===== src/rtl/uart_rx_fifo.sv =====
// UART receiver (8N1, LSB first, idle high) feeding a small first-word-fall-through FIFO.
// Sticky frame-error and overrun flags are cleared by a single-cycle strobe.
module uart_rx_fifo #(
  parameter int unsigned G_CLK_FREQ_HZ = 100_000_000,
  parameter int unsigned G_BAUD        = 115200,
  parameter int unsigned G_FIFO_DEPTH  = 4,   // power of 2, >= 2
  parameter int unsigned G_SYNC_STAGES = 2    // >= 2
) (
  input  logic       i_clk,
  input  logic       i_rst,
  input  logic       i_UART_Rx,
  output logic [7:0] o_data,
  output logic       o_empty,
  input  logic       i_pop,
  output logic       o_frame_err,
  output logic       o_overrun,
  input  logic       i_clr_err
);

  localparam int unsigned BitCyc = (G_CLK_FREQ_HZ + G_BAUD / 2) / G_BAUD;
  localparam int unsigned CntW   = $clog2(BitCyc);
  localparam int unsigned AddrW  = $clog2(G_FIFO_DEPTH);

  localparam logic [CntW-1:0]  HalfLoad = CntW'((BitCyc - 1) / 2);
  localparam logic [CntW-1:0]  FullLoad = CntW'(BitCyc - 1);
  localparam logic [CntW-1:0]  CntOne   = CntW'(1);
  localparam logic [AddrW-1:0] PtrOne   = AddrW'(1);
  localparam logic [AddrW:0]   CountOne = (AddrW + 1)'(1);
  localparam logic [AddrW:0]   DepthCnt = (AddrW + 1)'(G_FIFO_DEPTH);

  typedef enum logic [2:0] {StIdle, StStart, StData, StStop, StBreak} state_e;

  // Receiver state
  state_e                   state_q, state_d;
  logic [G_SYNC_STAGES-1:0] sync_q, sync_d;
  logic                     rx_prev_q, rx_prev_d;
  logic [CntW-1:0]          cnt_q, cnt_d;
  logic [2:0]               bit_idx_q, bit_idx_d;
  logic [7:0]               shift_q, shift_d;

  // FIFO state
  logic [7:0]       mem_q [G_FIFO_DEPTH];
  logic [7:0]       mem_d [G_FIFO_DEPTH];
  logic [AddrW-1:0] wr_ptr_q, wr_ptr_d;
  logic [AddrW-1:0] rd_ptr_q, rd_ptr_d;
  logic [AddrW:0]   count_q, count_d;
  logic             empty_q, empty_d;

  // Sticky flags
  logic frame_err_q, frame_err_d;
  logic overrun_q, overrun_d;

  logic rx_s;
  logic fall;
  logic tc;
  logic push;
  logic frame_set;
  logic do_push;
  logic do_pop;
  logic fifo_full;
  logic overrun_set;

  assign rx_s = sync_q[G_SYNC_STAGES-1];
  assign fall = rx_prev_q & ~rx_s;
  assign tc   = (cnt_q == '0);

  // Synchroniser shift and previous-sample tracking for start-edge detection
  always_comb begin
    sync_d    = {sync_q[G_SYNC_STAGES-2:0], i_UART_Rx};
    rx_prev_d = rx_s;
  end

  // FSM next-state logic
  always_comb begin
    state_d = state_q;
    case (state_q)
      StIdle:  if (fall) state_d = StStart;
      StStart: if (tc) state_d = rx_s ? StIdle : StData;
      StData:  if (tc && (bit_idx_q == 3'd7)) state_d = StStop;
      // Leave at mid stop bit so a back-to-back start edge is caught.
      StStop:  if (tc) state_d = rx_s ? StIdle : StBreak;
      StBreak: if (rx_s) state_d = StIdle;
      default: state_d = StIdle;
    endcase
  end

  // FSM outputs: baud counter, bit index, shift register, push and frame-error events
  always_comb begin
    cnt_d     = cnt_q;
    bit_idx_d = bit_idx_q;
    shift_d   = shift_q;
    push      = 1'b0;
    frame_set = 1'b0;
    case (state_q)
      StIdle: begin
        if (fall) cnt_d = HalfLoad;
      end
      StStart: begin
        if (tc) begin
          cnt_d     = FullLoad;
          bit_idx_d = 3'd0;
        end else begin
          cnt_d = cnt_q - CntOne;
        end
      end
      StData: begin
        if (tc) begin
          shift_d[bit_idx_q] = rx_s;
          cnt_d              = FullLoad;
          bit_idx_d          = bit_idx_q + 3'd1;
        end else begin
          cnt_d = cnt_q - CntOne;
        end
      end
      StStop: begin
        if (tc) begin
          if (rx_s) push = 1'b1;
          else      frame_set = 1'b1;
        end else begin
          cnt_d = cnt_q - CntOne;
        end
      end
      default: ;
    endcase
  end

  // FIFO pointer/count update; a pop frees a slot for a same-cycle push when full
  always_comb begin
    do_pop      = i_pop && (count_q != '0);
    fifo_full   = (count_q == DepthCnt);
    do_push     = push && (!fifo_full || do_pop);
    overrun_set = push && fifo_full && !do_pop;

    mem_d    = mem_q;
    wr_ptr_d = wr_ptr_q;
    rd_ptr_d = rd_ptr_q;
    count_d  = count_q;

    if (do_push) begin
      mem_d[wr_ptr_q] = shift_q;
      wr_ptr_d        = wr_ptr_q + PtrOne;
    end
    if (do_pop) begin
      rd_ptr_d = rd_ptr_q + PtrOne;
    end
    case ({do_push, do_pop})
      2'b10:   count_d = count_q + CountOne;
      2'b01:   count_d = count_q - CountOne;
      default: count_d = count_q;
    endcase
    empty_d = (count_d == '0);
  end

  // Sticky error flags; a new event beats a simultaneous clear
  always_comb begin
    frame_err_d = frame_err_q;
    overrun_d   = overrun_q;
    if (i_clr_err) begin
      frame_err_d = 1'b0;
      overrun_d   = 1'b0;
    end
    if (frame_set)   frame_err_d = 1'b1;
    if (overrun_set) overrun_d = 1'b1;
  end

  // State registers with synchronous active-low reset
  always_ff @(posedge i_clk) begin
    if (!i_rst) begin
      state_q     <= StIdle;
      sync_q      <= '1;
      rx_prev_q   <= 1'b1;
      cnt_q       <= '0;
      bit_idx_q   <= 3'd0;
      shift_q     <= 8'h00;
      for (int i = 0; i < int'(G_FIFO_DEPTH); i++) mem_q[i] <= 8'h00;
      wr_ptr_q    <= '0;
      rd_ptr_q    <= '0;
      count_q     <= '0;
      empty_q     <= 1'b1;
      frame_err_q <= 1'b0;
      overrun_q   <= 1'b0;
    end else begin
      state_q     <= state_d;
      sync_q      <= sync_d;
      rx_prev_q   <= rx_prev_d;
      cnt_q       <= cnt_d;
      bit_idx_q   <= bit_idx_d;
      shift_q     <= shift_d;
      mem_q       <= mem_d;
      wr_ptr_q    <= wr_ptr_d;
      rd_ptr_q    <= rd_ptr_d;
      count_q     <= count_d;
      empty_q     <= empty_d;
      frame_err_q <= frame_err_d;
      overrun_q   <= overrun_d;
    end
  end

  assign o_data      = mem_q[rd_ptr_q];
  assign o_empty     = empty_q;
  assign o_frame_err = frame_err_q;
  assign o_overrun   = overrun_q;

endmodule


===== config.mk =====
export PLATFORM = ihp-sg13g2
export DESIGN_NAME = uart_rx_fifo
export DESIGN_NICKNAME = d
export VERILOG_FILES = /design/src/rtl/uart_rx_fifo.sv
export SDC_FILE = /design/constraint.sdc
export NUM_CORES = 1
export LEC_CHECK = 0
export BUFFER_PORTS_ARGS = -buffer_cell sg13g2_buf_2
export CAP_MARGIN = 5
export CORE_ASPECT_RATIO = 0.75
export CORE_MARGIN = 20
export CORE_UTILIZATION = 55
export DETAILED_ROUTE_END_ITERATION = 6
export PLACE_DENSITY = 0.79
export SYNTH_ARGS = -nofsm -noshare
export SYNTH_HDL_FRONTEND = slang
export SYNTH_SLANG_ARGS = --single-unit
export TNS_END_PERCENT = 50

===== constraint.sdc =====
create_clock -name i_clk -period 1.3 [get_ports i_clk]
set_input_delay 0.26 -clock i_clk [delete_from_list [all_inputs] [get_ports i_clk]]
set_output_delay 0.26 -clock i_clk [all_outputs]
set_load 0.02 [all_outputs]

==> results of run 1 <==
[power by group]
part | switching [mW] | total [mW] | internal (mW)
combinational | 0.516 | 0.841 | 0.324
clock | 0.612 | 1.56 | 0.952
sequential | 0.0581 | 3.04 | 2.98
total | 1.19 | 5.45 | 4.26
[cell usage in the layout, fill, tap and decap left out, drive strengths merged]
cell	instances
and2	47
a21o	4
and3	3
nor2b	7
inv	22
xor2	3
a22oi	2
nand2	17
dfrbpq	69
o21ai	16
nor4	9
mux2	43
a221oi	5
nor2	28
nand2b	8
or4	4
nand4	8
and4	1
a21oi	16
or2	6
nand3b	5
nor3	10
xnor2	2
buf	85
tiehi	69
or3	1
mux4	8
nand3	10
[routing by layer]
metal	GRT usage, %	wire [um]	vias up
Metal1	-	-	1551
Metal2	16.50	5536	1239
Metal3	11.64	5092	55
Metal4	0	291	2
Metal5	0	6	-
[per-stage QoR]
step                      setup TNS [ns]  area [um2]  total power [mW]  instances  worst slack, ns
final                                  0        8208             5.447        508          0.04378
after global routing             -0.1114        8208             5.643        508         -0.02478
after CTS                              0        8063             5.371        502         0.004118
after detailed placement        -0.01534        7586             3.779        473         -0.01084
after global placement                 0        7586             3.757        473          0.03246
after floorplan                        0        7268             3.578        437          0.07948
[repair_timing]
action	CTS	global route
resized for setup	2	22
setup buffers	1	6
hold endpoints to repair	0	0
setup endpoints to repair	14	65
pin swaps	2	5
cloned	0	0
hold buffers	0	0
[cells by family after synthesis]
group / share of synthesized area [%]
muxes: 16.04
and+or+nand+nor: 22.43
xor gates and xnor gates: 1.073
buffers and inverters: 3.863
DFF: 49.97
AOI/OAI and AO/OA: 6.517
other: 0.1073
[flip-flops by register name, indices dropped and copies added (netlist names)]
name / count
mem_q: 32
cnt_q: 10
shift_q: 8
bit_idx_q: 3
count_q: 3
state_q: 3
rd_ptr_q: 2
sync_q: 2
wr_ptr_q: 2
o_empty: 1
o_frame_err: 1
o_overrun: 1
rx_prev_q: 1
[cell type report]
| cell class | count | area [um2] |
|---|---|---|
| Clock buffer | 17 | 391.9 |
| Clock inverter | 11 | 59.88 |
| Fill cell | 498 | 3375 |
| Inverter | 11 | 59.88 |
| Multi-Input combinational cell | 263 | 3161 |
| Sequential cell | 69 | 3395 |
| Tie cell | 69 | 500.8 |
| Timing Repair Buffer | 68 | 640.5 |
[worst register-to-register path: stages (launching register included)]
cell and delay [ns]:
sg13g2_dfrbpq_2 0.19, sg13g2_or4_2 0.29, sg13g2_a21oi_2 0.13, sg13g2_nand4_1 0.13
sg13g2_buf_4 0.15, sg13g2_mux2_1 0.15, sg13g2_and2_1 0.10
[worst max path at each step]
stage	from	to	slack, ns
CTS	rd_ptr_q[0]	o_data[3]	0.004
finish	cnt_q[6]	mem_q[17]	0.04
global placement	cnt_q[2]	bit_idx_q[2]	0.03
detailed placement	cnt_q[2]	shift_q[4]	-0.01
global route	rd_ptr_q[0]	o_data[3]	-0.02
floorplan	cnt_q[2]	bit_idx_q[2]	0.08
==> results by stage, run 1 <==
Floorplan:
- The cell row count is 24.
- The core area is 11580 um2.
- In this run the count of I/O pins placed on the die edge is 16.
- The tap cell count is 0.
- The die footprint is 22860 um2.
- From bottom edge to top edge, the die measures 136.0 um.
- From left edge to right edge, the die measures 168.1 um.
- The initial utilization of the core area, before any placement, comes to 58.40%.

Placed design:
- The HPWL after detailed placement is 8.040 mm.
- In this run the tool buffered the top-level ports with 15 buffer cells.
- The last weighted congestion value of the routability-driven placer is 0.4661.

Min path:
- The worst min-delay path endpoint is sync_q[0].
- The startpoint identified for the worst hold timing path is i_UART_Rx.
- The path class of the tightest hold or removal check is in2reg.
- The worst hold path passes through 2 cells.

Setup path:
- Measured in cells, the most critical reg-to-reg path has a length of 6.
- The worst setup path is launched from a flop.
- The worst setup path is of the reg2reg kind.
- The worst reg-to-reg setup slack is 0.04 ns.
- The kind of cell with the highest combined delay along the critical path is simple AND/OR/NAND/NOR gates.
- Along the worst path, the maximum fanout reaches 8.
- The delay of the slowest critical-path stage is 0.29 ns.
- At the worst endpoint, the required time is 1.52 ns.
- The critical path crosses 6 cells after its start point.
- Together, buffers and inverters on the worst path number 1.
- The startpoint of the worst-slack reg-to-reg timing path is cnt_q[6].
- The signal on the critical path passes through or4_2 -> a21oi_2 -> nand4_1 -> buf_4 -> mux2_1 -> and2_1.
- The endpoint identified for the worst register-to-register timing path is mem_q[17].
- The largest individual stage delay along the critical path comes from the cell sg13g2_or4_2.
- The kind of end point of the critical path is a flop.
- For the worst setup path, the data arrival time is 1.47 ns.

Logic synthesis:
- sg13g2_dfrbpq_1 is the most common cell in the netlist.
- The largest area contributor in the netlist is sg13g2_dfrbpq_1.
- In the post-synthesis netlist, the biggest area contributors are sg13g2_dfrbpq_1 (50%), sg13g2_mux2_1 (12%), sg13g2_and2_1 (6.3%).
- Sorting the synthesized cells by how often they occur yields sg13g2_dfrbpq_1 (69), sg13g2_and2_1 (47), sg13g2_mux2_1 (43).
- The fraction of synthesized cell area taken by the top area cell type is 49.97%.
- The number of library cell types mapped by synthesis is 36.
- The mapped cell area is 6764 um2.
- After technology mapping, the gate count stands at 369.
- The share of the Yosys chip area taken by registers is 49.97%.
- The most used flip-flop cell after synthesis is sg13g2_dfrbpq_1.
- The yosys synthesis warning count is 1.
- A synthesized cell averages 18.33 um2.
- After synthesis the netlist holds a flip-flop and latch count of 69.

STA:
- The maximum clock skew at final layout is 0.003398 ns.
- Setup repair after global routing could not meet its margin everywhere.
- The total count of hold-check failures in the final report was 0.
- The worst path uses 96.63% of the clock period.
- Derived from the worst setup path, the maximum achievable clock frequency is 796.0 MHz.
- The number of max-slew violations in the final report is 0.
- The time the final worst path needs with I/O delays and setup is 1.256 ns.
- The pin slew with the least headroom to its limit is 0.2767 ns.
- The worst hold margin is 0.08080 ns.
- The total setup violations reported at the end of the flow is 0.
- The relative slew slack is 88.97%.
- The number of max-fanout violations in the final report is 1.

Clocking:
- The clock sink count is 69.
- The insertion delay of the later-clocked pin in the worst-skew pair is 0.34 ns.
- TritonCTS built the clock tree.
- The number of buffers added by the clock tree synthesis step is 17.
- Clock-pin slew was measured on the worst setup and hold paths at 0.04 ns.
- The tree is rooted in a sg13g2_buf_4.
- The buffer levels on the longest clock path is 2.
- The clock tree synthesis step divided the H-tree into 4 levels.

Global routing:
- For this run the aggregate overflow at the end of global routing stands at 0.
- The largest net degree at the start of global routing is 17.
- The number of global-route vias before repair was 2967.
- The global-route wire length before repair is 17.76 mm.
- The number of antenna violations at the first check in global routing is 0.
- The total routing resource utilization after global routing is 6.872%.

Flow run:
- Max-cap violations in this run came to 0.

Detailed routing:
- The routed wire length per instance is 21.51 um.
- The first routing iteration left 183 violations.
- The DRC violation count after routing is 0.
- The total via count after detailed routing is 2847.
- The remaining antenna violation count after routing is 0.
- Wires add up to 10.93 mm.
- The number of vias per cell after detailed routing is 5.604.
- The first-pass detailed-route iteration total is 4.

Final layout:
- The area growth from synthesis to layout is 21.35%.
- At the end of the flow, the number of nets in the layout was 504.
- The repair_antennas step left the layout with diodes totalling 0.
- The final core utilization is 70.86%.
- In the final layout, the share of cells above drive strength 1 is 14.17%.

Power and ir drop:
- The cell area power density is 663.6 nW/um2.
- VDD sags by at most 6.696 mV.
- The reported leakage power is 266.9 nW.

Outcome:
- The checks that failed: max-fanout violations.
- The run finished, with violations left.
(Power assumes the default switching activity.)
==> run 2, diff against run 1 <==
--- a/config.mk
+++ b/config.mk
@@ -8,10 +8,12 @@
 export BUFFER_PORTS_ARGS = -buffer_cell sg13g2_buf_2
 export CAP_MARGIN = 5
 export CORE_ASPECT_RATIO = 0.75
-export CORE_MARGIN = 20
+export CORE_MARGIN = 17
 export CORE_UTILIZATION = 55
 export DETAILED_ROUTE_END_ITERATION = 6
+export GPL_ROUTABILITY_DRIVEN = 0
 export PLACE_DENSITY = 0.79
+export RECOVER_POWER = 50
 export SYNTH_ARGS = -nofsm -noshare
 export SYNTH_HDL_FRONTEND = slang
 export SYNTH_SLANG_ARGS = --single-unit
==> results by stage, run 2 (same netlist as run 1, synthesis figures left out) <==
Final layout:
- Compared with the post-synthesis result, the final layout area differs by 20.87%.
- Counting flops per register, the top entry is mem_q.
- The non-filler instance count after layout came to 509 (+0.20%).
- The number of inserted diodes is 0 (unchanged).
- The most common cell after layout, fill and taps aside is sg13g2_tiehi.
- The sequential cell area is 3387 um2 (-0.21%).
- In the layout the commonest cells are sg13g2_tiehi (69), sg13g2_dfrbpq_1 (65), sg13g2_and2_1 (47).
- The net total in the final layout was 505 (+0.20%).
- The filler cell count in the final layout is 538 (+8.0%).
- The flip-flop count of the largest register after layout is 32 (unchanged).
- The largest registers in the layout are mem_q: 32 flops, cnt_q: 10 flops, shift_q: 8 flops.
- The area of the multi-input gates was 3166 um2 (+0.17%).
- The share of post-route cells with drive strength above 1 came to 12.18% (-2.0 points).

Setup path:
- The worst reg-to-reg setup slack was 0.03 ns (-0.02 ns).
- The critical path startpoint category is a flop.
- The startpoint of the worst-slack reg-to-reg timing path is cnt_q[2].
- The kind of end point of the critical path is a flop.
- The endpoint of the lowest-slack register-to-register path is mem_q[13].
- The cell depth of the worst flop-to-flop path is 6 (unchanged).
- The setup path with the least slack is of type reg2reg.
- The maximum fanout along the worst path is 8 (unchanged).
- The arrival time of data at the critical path endpoint is 1.49 ns (+0.02 ns).
- The data required time of the worst path was 1.52 ns (about the same).
- The launching element of the worst setup path is cnt_q[2].

Global routing:
- The global-route wire length before repair is 17.37 mm (-2.2%).
- The largest net degree at the start of global routing is 17 (unchanged).
- The total routing resource utilization after global routing is 7.107% (+0.23 points).
- The number of antenna violations at the first check in global routing is 0 (unchanged).
- The number of global-route vias before repair came to 2853 (-3.8%).
- The remaining global-route overflow is 0 (unchanged).

Min path:
- The startpoint of the tightest hold check path is i_UART_Rx.
- The number of instances on the worst hold path is 2 (unchanged).
- The path class of the tightest hold or removal check is in2reg.
- The worst min-delay path endpoint is sync_q[0].

Detailed routing:
- The remaining antenna violation count after routing came to 0 (unchanged).
- The routed wire length per instance was 21.59 um (+0.40%).
- The first-pass detailed-route iteration total is 4 (unchanged).
- The DRC violation count after routing is 0 (unchanged).
- The overall routed net length is 10.99 mm (+0.59%).
- The number of vias per cell after detailed routing came to 5.694 (+1.6%).
- The count of routing violations after the opening detailed-route iteration came to 153 (-16%).
- The total via count after detailed routing is 2898 (+1.8%).

Clocking:
- The library cell used as clock root buffer is sg13g2_buf_4.
- The clock-pin slew on the worst setup and hold paths is 0.04 ns (about the same).
- The number of levels in the clock H-tree is 4 (unchanged).
- The number of hold-repair buffers added at the cts stage is 0 (unchanged).
- The insertion delay of the later-clocked pin in the worst-skew pair is 0.33 ns (about the same).
- The CTS tree is built.
- The number of buffers added by the clock tree synthesis step came to 17 (unchanged).
- The buffer levels on the longest clock path is 2 (unchanged).
- The clock sink count came to 69 (unchanged).

Floorplan:
- The initial core utilization is 58.40% (unchanged).
- The die height is 130.0 um (-4.4%).
- The core area was 11580 um2 (unchanged).
- The tap cell count is 0 (unchanged).
- The I/O pin count came to 16 (unchanged).
- The horizontal die dimension is 162.1 um (-3.6%).
- The cell row count is 24 (unchanged).
- The die footprint came to 21070 um2 (-7.8%).

Power and ir drop:
- The cell area power density came to 670.0 nW/um2 (+0.97%).
- The reported leakage power was 257.4 nW (-3.5%).
- The worst IR drop on VDD is 19.00 mV (+180%).

STA:
- The total setup violations reported at the end of the flow is 0 (unchanged).
- The total count of hold-check failures in the final report is 0 (unchanged).
- Setup repair after global routing could not meet its margin everywhere.
- The pin slew with the least headroom to its limit was 0.3179 ns (+0.04122 ns).
- The fraction of the cycle the final worst path needs was 98.05% (+1.4 points).
- The total negative slack is 0 ns (unchanged).
- The relative slew slack is 87.32% (-1.6 points).
- The maximum clock skew at final layout is 0.003135 ns (-0.0002637 ns).
- The number of max-fanout violations in the final report is 1 (unchanged).
- The number of max-slew violations in the final report was 0 (unchanged).
- The fmax is 784.5 MHz (-1.5%).
- The time the final worst path needs with I/O delays and setup is 1.275 ns (+0.01849 ns).

Outcome:
- The checks that failed: max-fanout violations.
- The flow ran to the end, but the final reports show violations.

Placed design:
- The number of buffers added on ports is 15 (unchanged).
- The detailed-placement wirelength estimate is 8.020 mm (-0.25%).
- The cell count after placement is 472 (-0.21%).

Flow run:
- The max capacitance violation total was 0 (unchanged).
run 2: cell types whose count changed in the layout (fill, tap and decap cells not counted), sizes merged:
cell,delta
buf,+1
run 2: how the worst max path moves through the flow:
stage / to / slack (ns)
floorplan: bit_idx_q[2] / 0.08
global placement: bit_idx_q[2] / 0.03
detailed placement: shift_q[3] / -0.01
CTS: count_q[1] / 0.002
global route: mem_q[27] / -0.05
finish: mem_q[13] / 0.03
run 2: report_power, final:
part / internal (mW) / total, mW / switching (mW)
registers: 2.98 / 3.03 / 0.0563
logic: 0.338 / 0.885 / 0.546
clock network: 0.952 / 1.56 / 0.607
run 2: worst max-delay path, stage by stage, from the launching register on:
cell	delay, ns
sg13g2_dfrbpq_2	0.20
sg13g2_or4_1	0.30
sg13g2_nor2_2	0.14
sg13g2_nand4_1	0.13
sg13g2_buf_4	0.15
sg13g2_mux2_1	0.15
sg13g2_and2_1	0.09
run 2: final cells by class:
class                      instances  share of cell area (%)
multi-input combinational        263                   38.73
tie                               69                   6.125
clock inverter                    11                  0.7324
inverter                          11                  0.7324
clock buffer                      17                   4.794
sequential                        69                   41.43
timing repair buffer              69                   7.457
run 2: through the flow:
stage	total power, mW	area, um2	hold slack (ns)	util, %	worst slack [ns]
after floorplan	3.578	7268	0.2526	-	0.07948
after global placement	3.758	7573	0.2557	65.38	0.02729
after detailed placement	3.782	7573	0.2568	65.38	-0.01207
after CTS	5.361	8045	0.07371	69.45	0.002488
after global routing	5.691	8176	0.06661	70.58	-0.05485
final	5.478	8176	0.08773	70.58	0.02529
run 2: layer usage:
| metal | GRT usage (%) | wire length, um |
|---|---|---|
| Metal2 | 16.09 | 5550 |
| Metal3 | 12.63 | 5063 |
| Metal4 | 0 | 376 |
| Metal5 | 0 | 0 |
run 2: repair_timing:
action | in CTS | in global routing
gates resized for setup | 2 | 17
gates cloned | 0 | 0
hold endpoints to repair | 0 | 0
setup endpoints to repair | 15 | 67
pin swaps | 2 | 6
setup buffers | 1 | 8
==> run 3, diff against run 2 <==
--- a/config.mk
+++ b/config.mk
@@ -9,10 +9,10 @@
 export CAP_MARGIN = 5
 export CORE_ASPECT_RATIO = 0.75
 export CORE_MARGIN = 17
-export CORE_UTILIZATION = 55
+export CORE_UTILIZATION = 25
 export DETAILED_ROUTE_END_ITERATION = 6
 export GPL_ROUTABILITY_DRIVEN = 0
-export PLACE_DENSITY = 0.79
+export PLACE_DENSITY = 0.42
 export RECOVER_POWER = 50
 export SYNTH_ARGS = -nofsm -noshare
 export SYNTH_HDL_FRONTEND = slang
==> results by stage, run 3 (same netlist as run 1, synthesis figures left out) <==
Setup path:
- The category of the most critical setup path is reg2reg.
- The launching element of the worst setup path is cnt_q[2].
- The arrival time of data at the critical path endpoint is 1.45 ns (-0.04 ns).
- STA classifies the critical path startpoint as a flop.
- The signal on the critical path passes through or4_1 -> nor2_2 -> nand4_1 -> buf_4 -> mux2_1 -> and2_1.
- The kind of end point of the critical path is a flop.
- The startpoint of the worst-slack reg-to-reg timing path is cnt_q[2].
- The delay of the slowest critical-path stage came to 0.29 ns (about the same).
- The data required time of the worst path came to 1.48 ns (-0.04 ns).
- The maximum fanout along the worst path is 8 (unchanged).
- The standard cell with the maximum stage delay on the critical path is sg13g2_or4_1.

Power and ir drop:
- The fraction of power consumed by combinational cells is 13.6% (-2.6 points).
- The switching power of the nets is 1.341 mW (+11%).
- The clock group share of total power was 40.0% (+12 points).
- The fraction of power spent switching nets came to 20.39% (-1.7 points).
- The cell-internal power came to 5.232 mW (+23%).
- The sequential share of power is 46.4% (-9.0 points).
- The reported leakage power came to 1163 nW (+350%).
- The cell area power density came to 763.8 nW/um2 (+14%).
- The worst IR drop on VDD is 6.694 mV (-65%).

Floorplan:
- The cell row count was 37 (+54%).
- The die footprint was 39510 um2 (+88%).
- The initial core utilization was 25.51% (-33 points).
- The tap cell count is 0 (unchanged).
- The die height is 176.5 um (+36%).
- The core area is 26520 um2 (+130%).
- The I/O pin count was 16 (unchanged).
- The horizontal die dimension is 223.9 um (+38%).

Placed design:
- The number of buffers added on ports came to 15 (unchanged).
- The detailed-placement wirelength estimate was 9.130 mm (+14%).
- The worst slack at placement is 0.01841 ns (+0.03049 ns).

Global routing:
- The remaining global-route overflow is 0 (unchanged).
- The total routing resource utilization after global routing is 4.367% (-2.7 points).
- The number of antenna violations at the first check in global routing is 0 (unchanged).
- The global-route wire length before repair came to 19.48 mm (+12%).
- The Metal4 track demand over resource is 0% (unchanged).
- The number of global-route vias before repair is 3032 (+6.3%).
- The Metal2 usage in global routing is 9.698% (-6.4 points).
- The global routing stage identified its most utilized layer as Metal2.
- The largest net degree at the start of global routing is 17 (unchanged).
- The routing usage on Metal3 came to 7.947% (-4.7 points).

Final layout:
- In the final layout, the registers with the most flip-flops are mem_q: 32 flops, cnt_q: 10 flops, shift_q: 8 flops.
- The most common cell after layout, fill and taps aside is sg13g2_tiehi.
- The register with the most flip-flops is mem_q.
- In the layout the commonest cells are sg13g2_tiehi (69), sg13g2_dfrbpq_1 (67), sg13g2_and2_1 (46).
- Relative to the synthesized area, the layout overhead comes to 27.25%.
- The share of post-route cells with drive strength above 1 is 12.09% (-0.095 points).
- The net total in the final layout is 509 (+0.79%).
- The flip-flop count of the largest register after layout was 32 (unchanged).
- The number of inserted diodes was 0 (unchanged).

STA:
- The relative slew slack was 89.40% (+2.1 points).
- The final critical-path setup slack is 0.02064 ns (-0.004656 ns).
- The maximum clock skew at final layout was 0.01242 ns (+0.009285 ns).
- The fmax is 781.6 MHz (-0.36%).
- The number of max-fanout violations in the final report is 1 (unchanged).
- The number of max-slew violations in the final report is 0 (unchanged).
- Setup repair after global routing could not meet its margin everywhere.
- The pin slew with the least headroom to its limit is 0.2657 ns (-0.05220 ns).
- The total count of hold-check failures in the final report is 0 (unchanged).
- The fraction of the cycle the final worst path needs was 98.41% (+0.36 points).
- The total negative slack is 0 ns (unchanged).
- The total setup violations reported at the end of the flow is 0 (unchanged).
- The time the final worst path needs with I/O delays and setup is 1.279 ns (+0.004656 ns).

Clocking:
- The clock sink count is 69 (unchanged).
- The number of levels in the clock H-tree is 4 (unchanged).
- CTS placed an instance of sg13g2_buf_8 at the clock tree root.
- The CTS tree is built.
- The insertion delay of the later-clocked pin in the worst-skew pair is 0.30 ns (-0.03 ns).
- The number of buffers added by the clock tree synthesis step is 17 (unchanged).
- The buffer levels on the longest clock path is 2 (unchanged).
- The clock-pin slew on the worst setup and hold paths is 0.03 ns (about the same).

Flow run:
- The max capacitance violation total was 0 (unchanged).

Outcome:
- The checks that failed: max-fanout violations.
- The flow ran to the end, but the final reports show violations.

Detailed routing:
- The number of vias per cell after detailed routing came to 5.550 (-2.5%).
- The first-pass detailed-route iteration total came to 4 (unchanged).
- The total via count after detailed routing is 2847 (-1.8%).
- The count of routing violations after the opening detailed-route iteration is 103 (-33%).
- The DRC violation count after routing is 0 (unchanged).
- The routed wire length per instance came to 23.92 um (+11%).
- The remaining antenna violation count after routing came to 0 (unchanged).
- The overall routed net length was 12.27 mm (+12%).

Min path:
- The worst hold path begins at i_UART_Rx.
- The classification of the worst-slack hold path is in2reg.
## run 3: cell count changes in the layout (fill, tap and decap cells not counted), moves of 2 or more
cell	delta
sg13g2_buf_16	+15
sg13g2_buf_8	-11
sg13g2_buf_2	-5
sg13g2_buf_1	+4
sg13g2_a21oi_1	-2
sg13g2_a21oi_2	+2
sg13g2_dfrbpq_1	+2
sg13g2_dfrbpq_2	-2
## run 3: worst paths after layout
check        cells past startpoint  slack [ns]        end
min                              2        0.14  sync_q[0]
min reg2reg                      1        0.27  sync_q[1]
max                              6        0.02   mem_q[8]
max reg2reg                      6        0.02   mem_q[8]
## run 3: layer usage
metal,wire length (um),part of all wire (%)
Metal5,0,0
Metal4,90,0.73
Metal3,6209,51
Metal2,5971,49
## run 3: final cells by class
class	instances	area [um2]
timing repair buffer	73	671.3
fill	1746	17910
clock buffer	17	749.3
inverter	11	59.88
sequential	69	3384
multi-input combinational	263	3182
tie	69	500.8
clock inverter	11	59.88
## run 3: power groups by stage
stage               Clock (mW)  Combinational, mW  Sequential [mW]
CTS                       2.69              0.833             3.04
global placement             0              0.831             3.06
global route              2.79              0.995             3.06
finish                    2.63              0.895             3.05
floorplan                    0              0.534             3.04
detailed placement           0              0.830             3.06
## run 3: through the flow
| step | total power [mW] | instance area, um2 | utilization [%] | cells | hold slack [ns] |
|---|---|---|---|---|---|
| CTS | 6.558 | 8515 | 32.11 | 511 | 0.1173 |
| detailed placement | 3.892 | 7699 | 29.03 | 483 | 0.2587 |
| floorplan | 3.578 | 7268 | - | 437 | 0.2526 |
| global route | 6.844 | 8608 | 32.46 | 513 | 0.1251 |
| finish | 6.574 | 8608 | 32.46 | 513 | 0.1355 |
| global placement | 3.893 | 7699 | 29.03 | 483 | 0.2582 |
## run 3: timing repair
action | in CTS | in global routing
hold endpoints to repair | 0 | 0
resized for setup | 2 | 15
pin swaps | 0 | 13
endpoints found under the setup margin | 8 | 64
setup buffers | 0 | 3
hold buffers | 0 | 0
## run 3: critical path, delay by kind of cell (launching register included)
family                 cells  cell delay [ns]
and+or+nand+nor            4             0.66
DFF                        1             0.20
buffers and inverters      1             0.16
muxes                      1             0.15
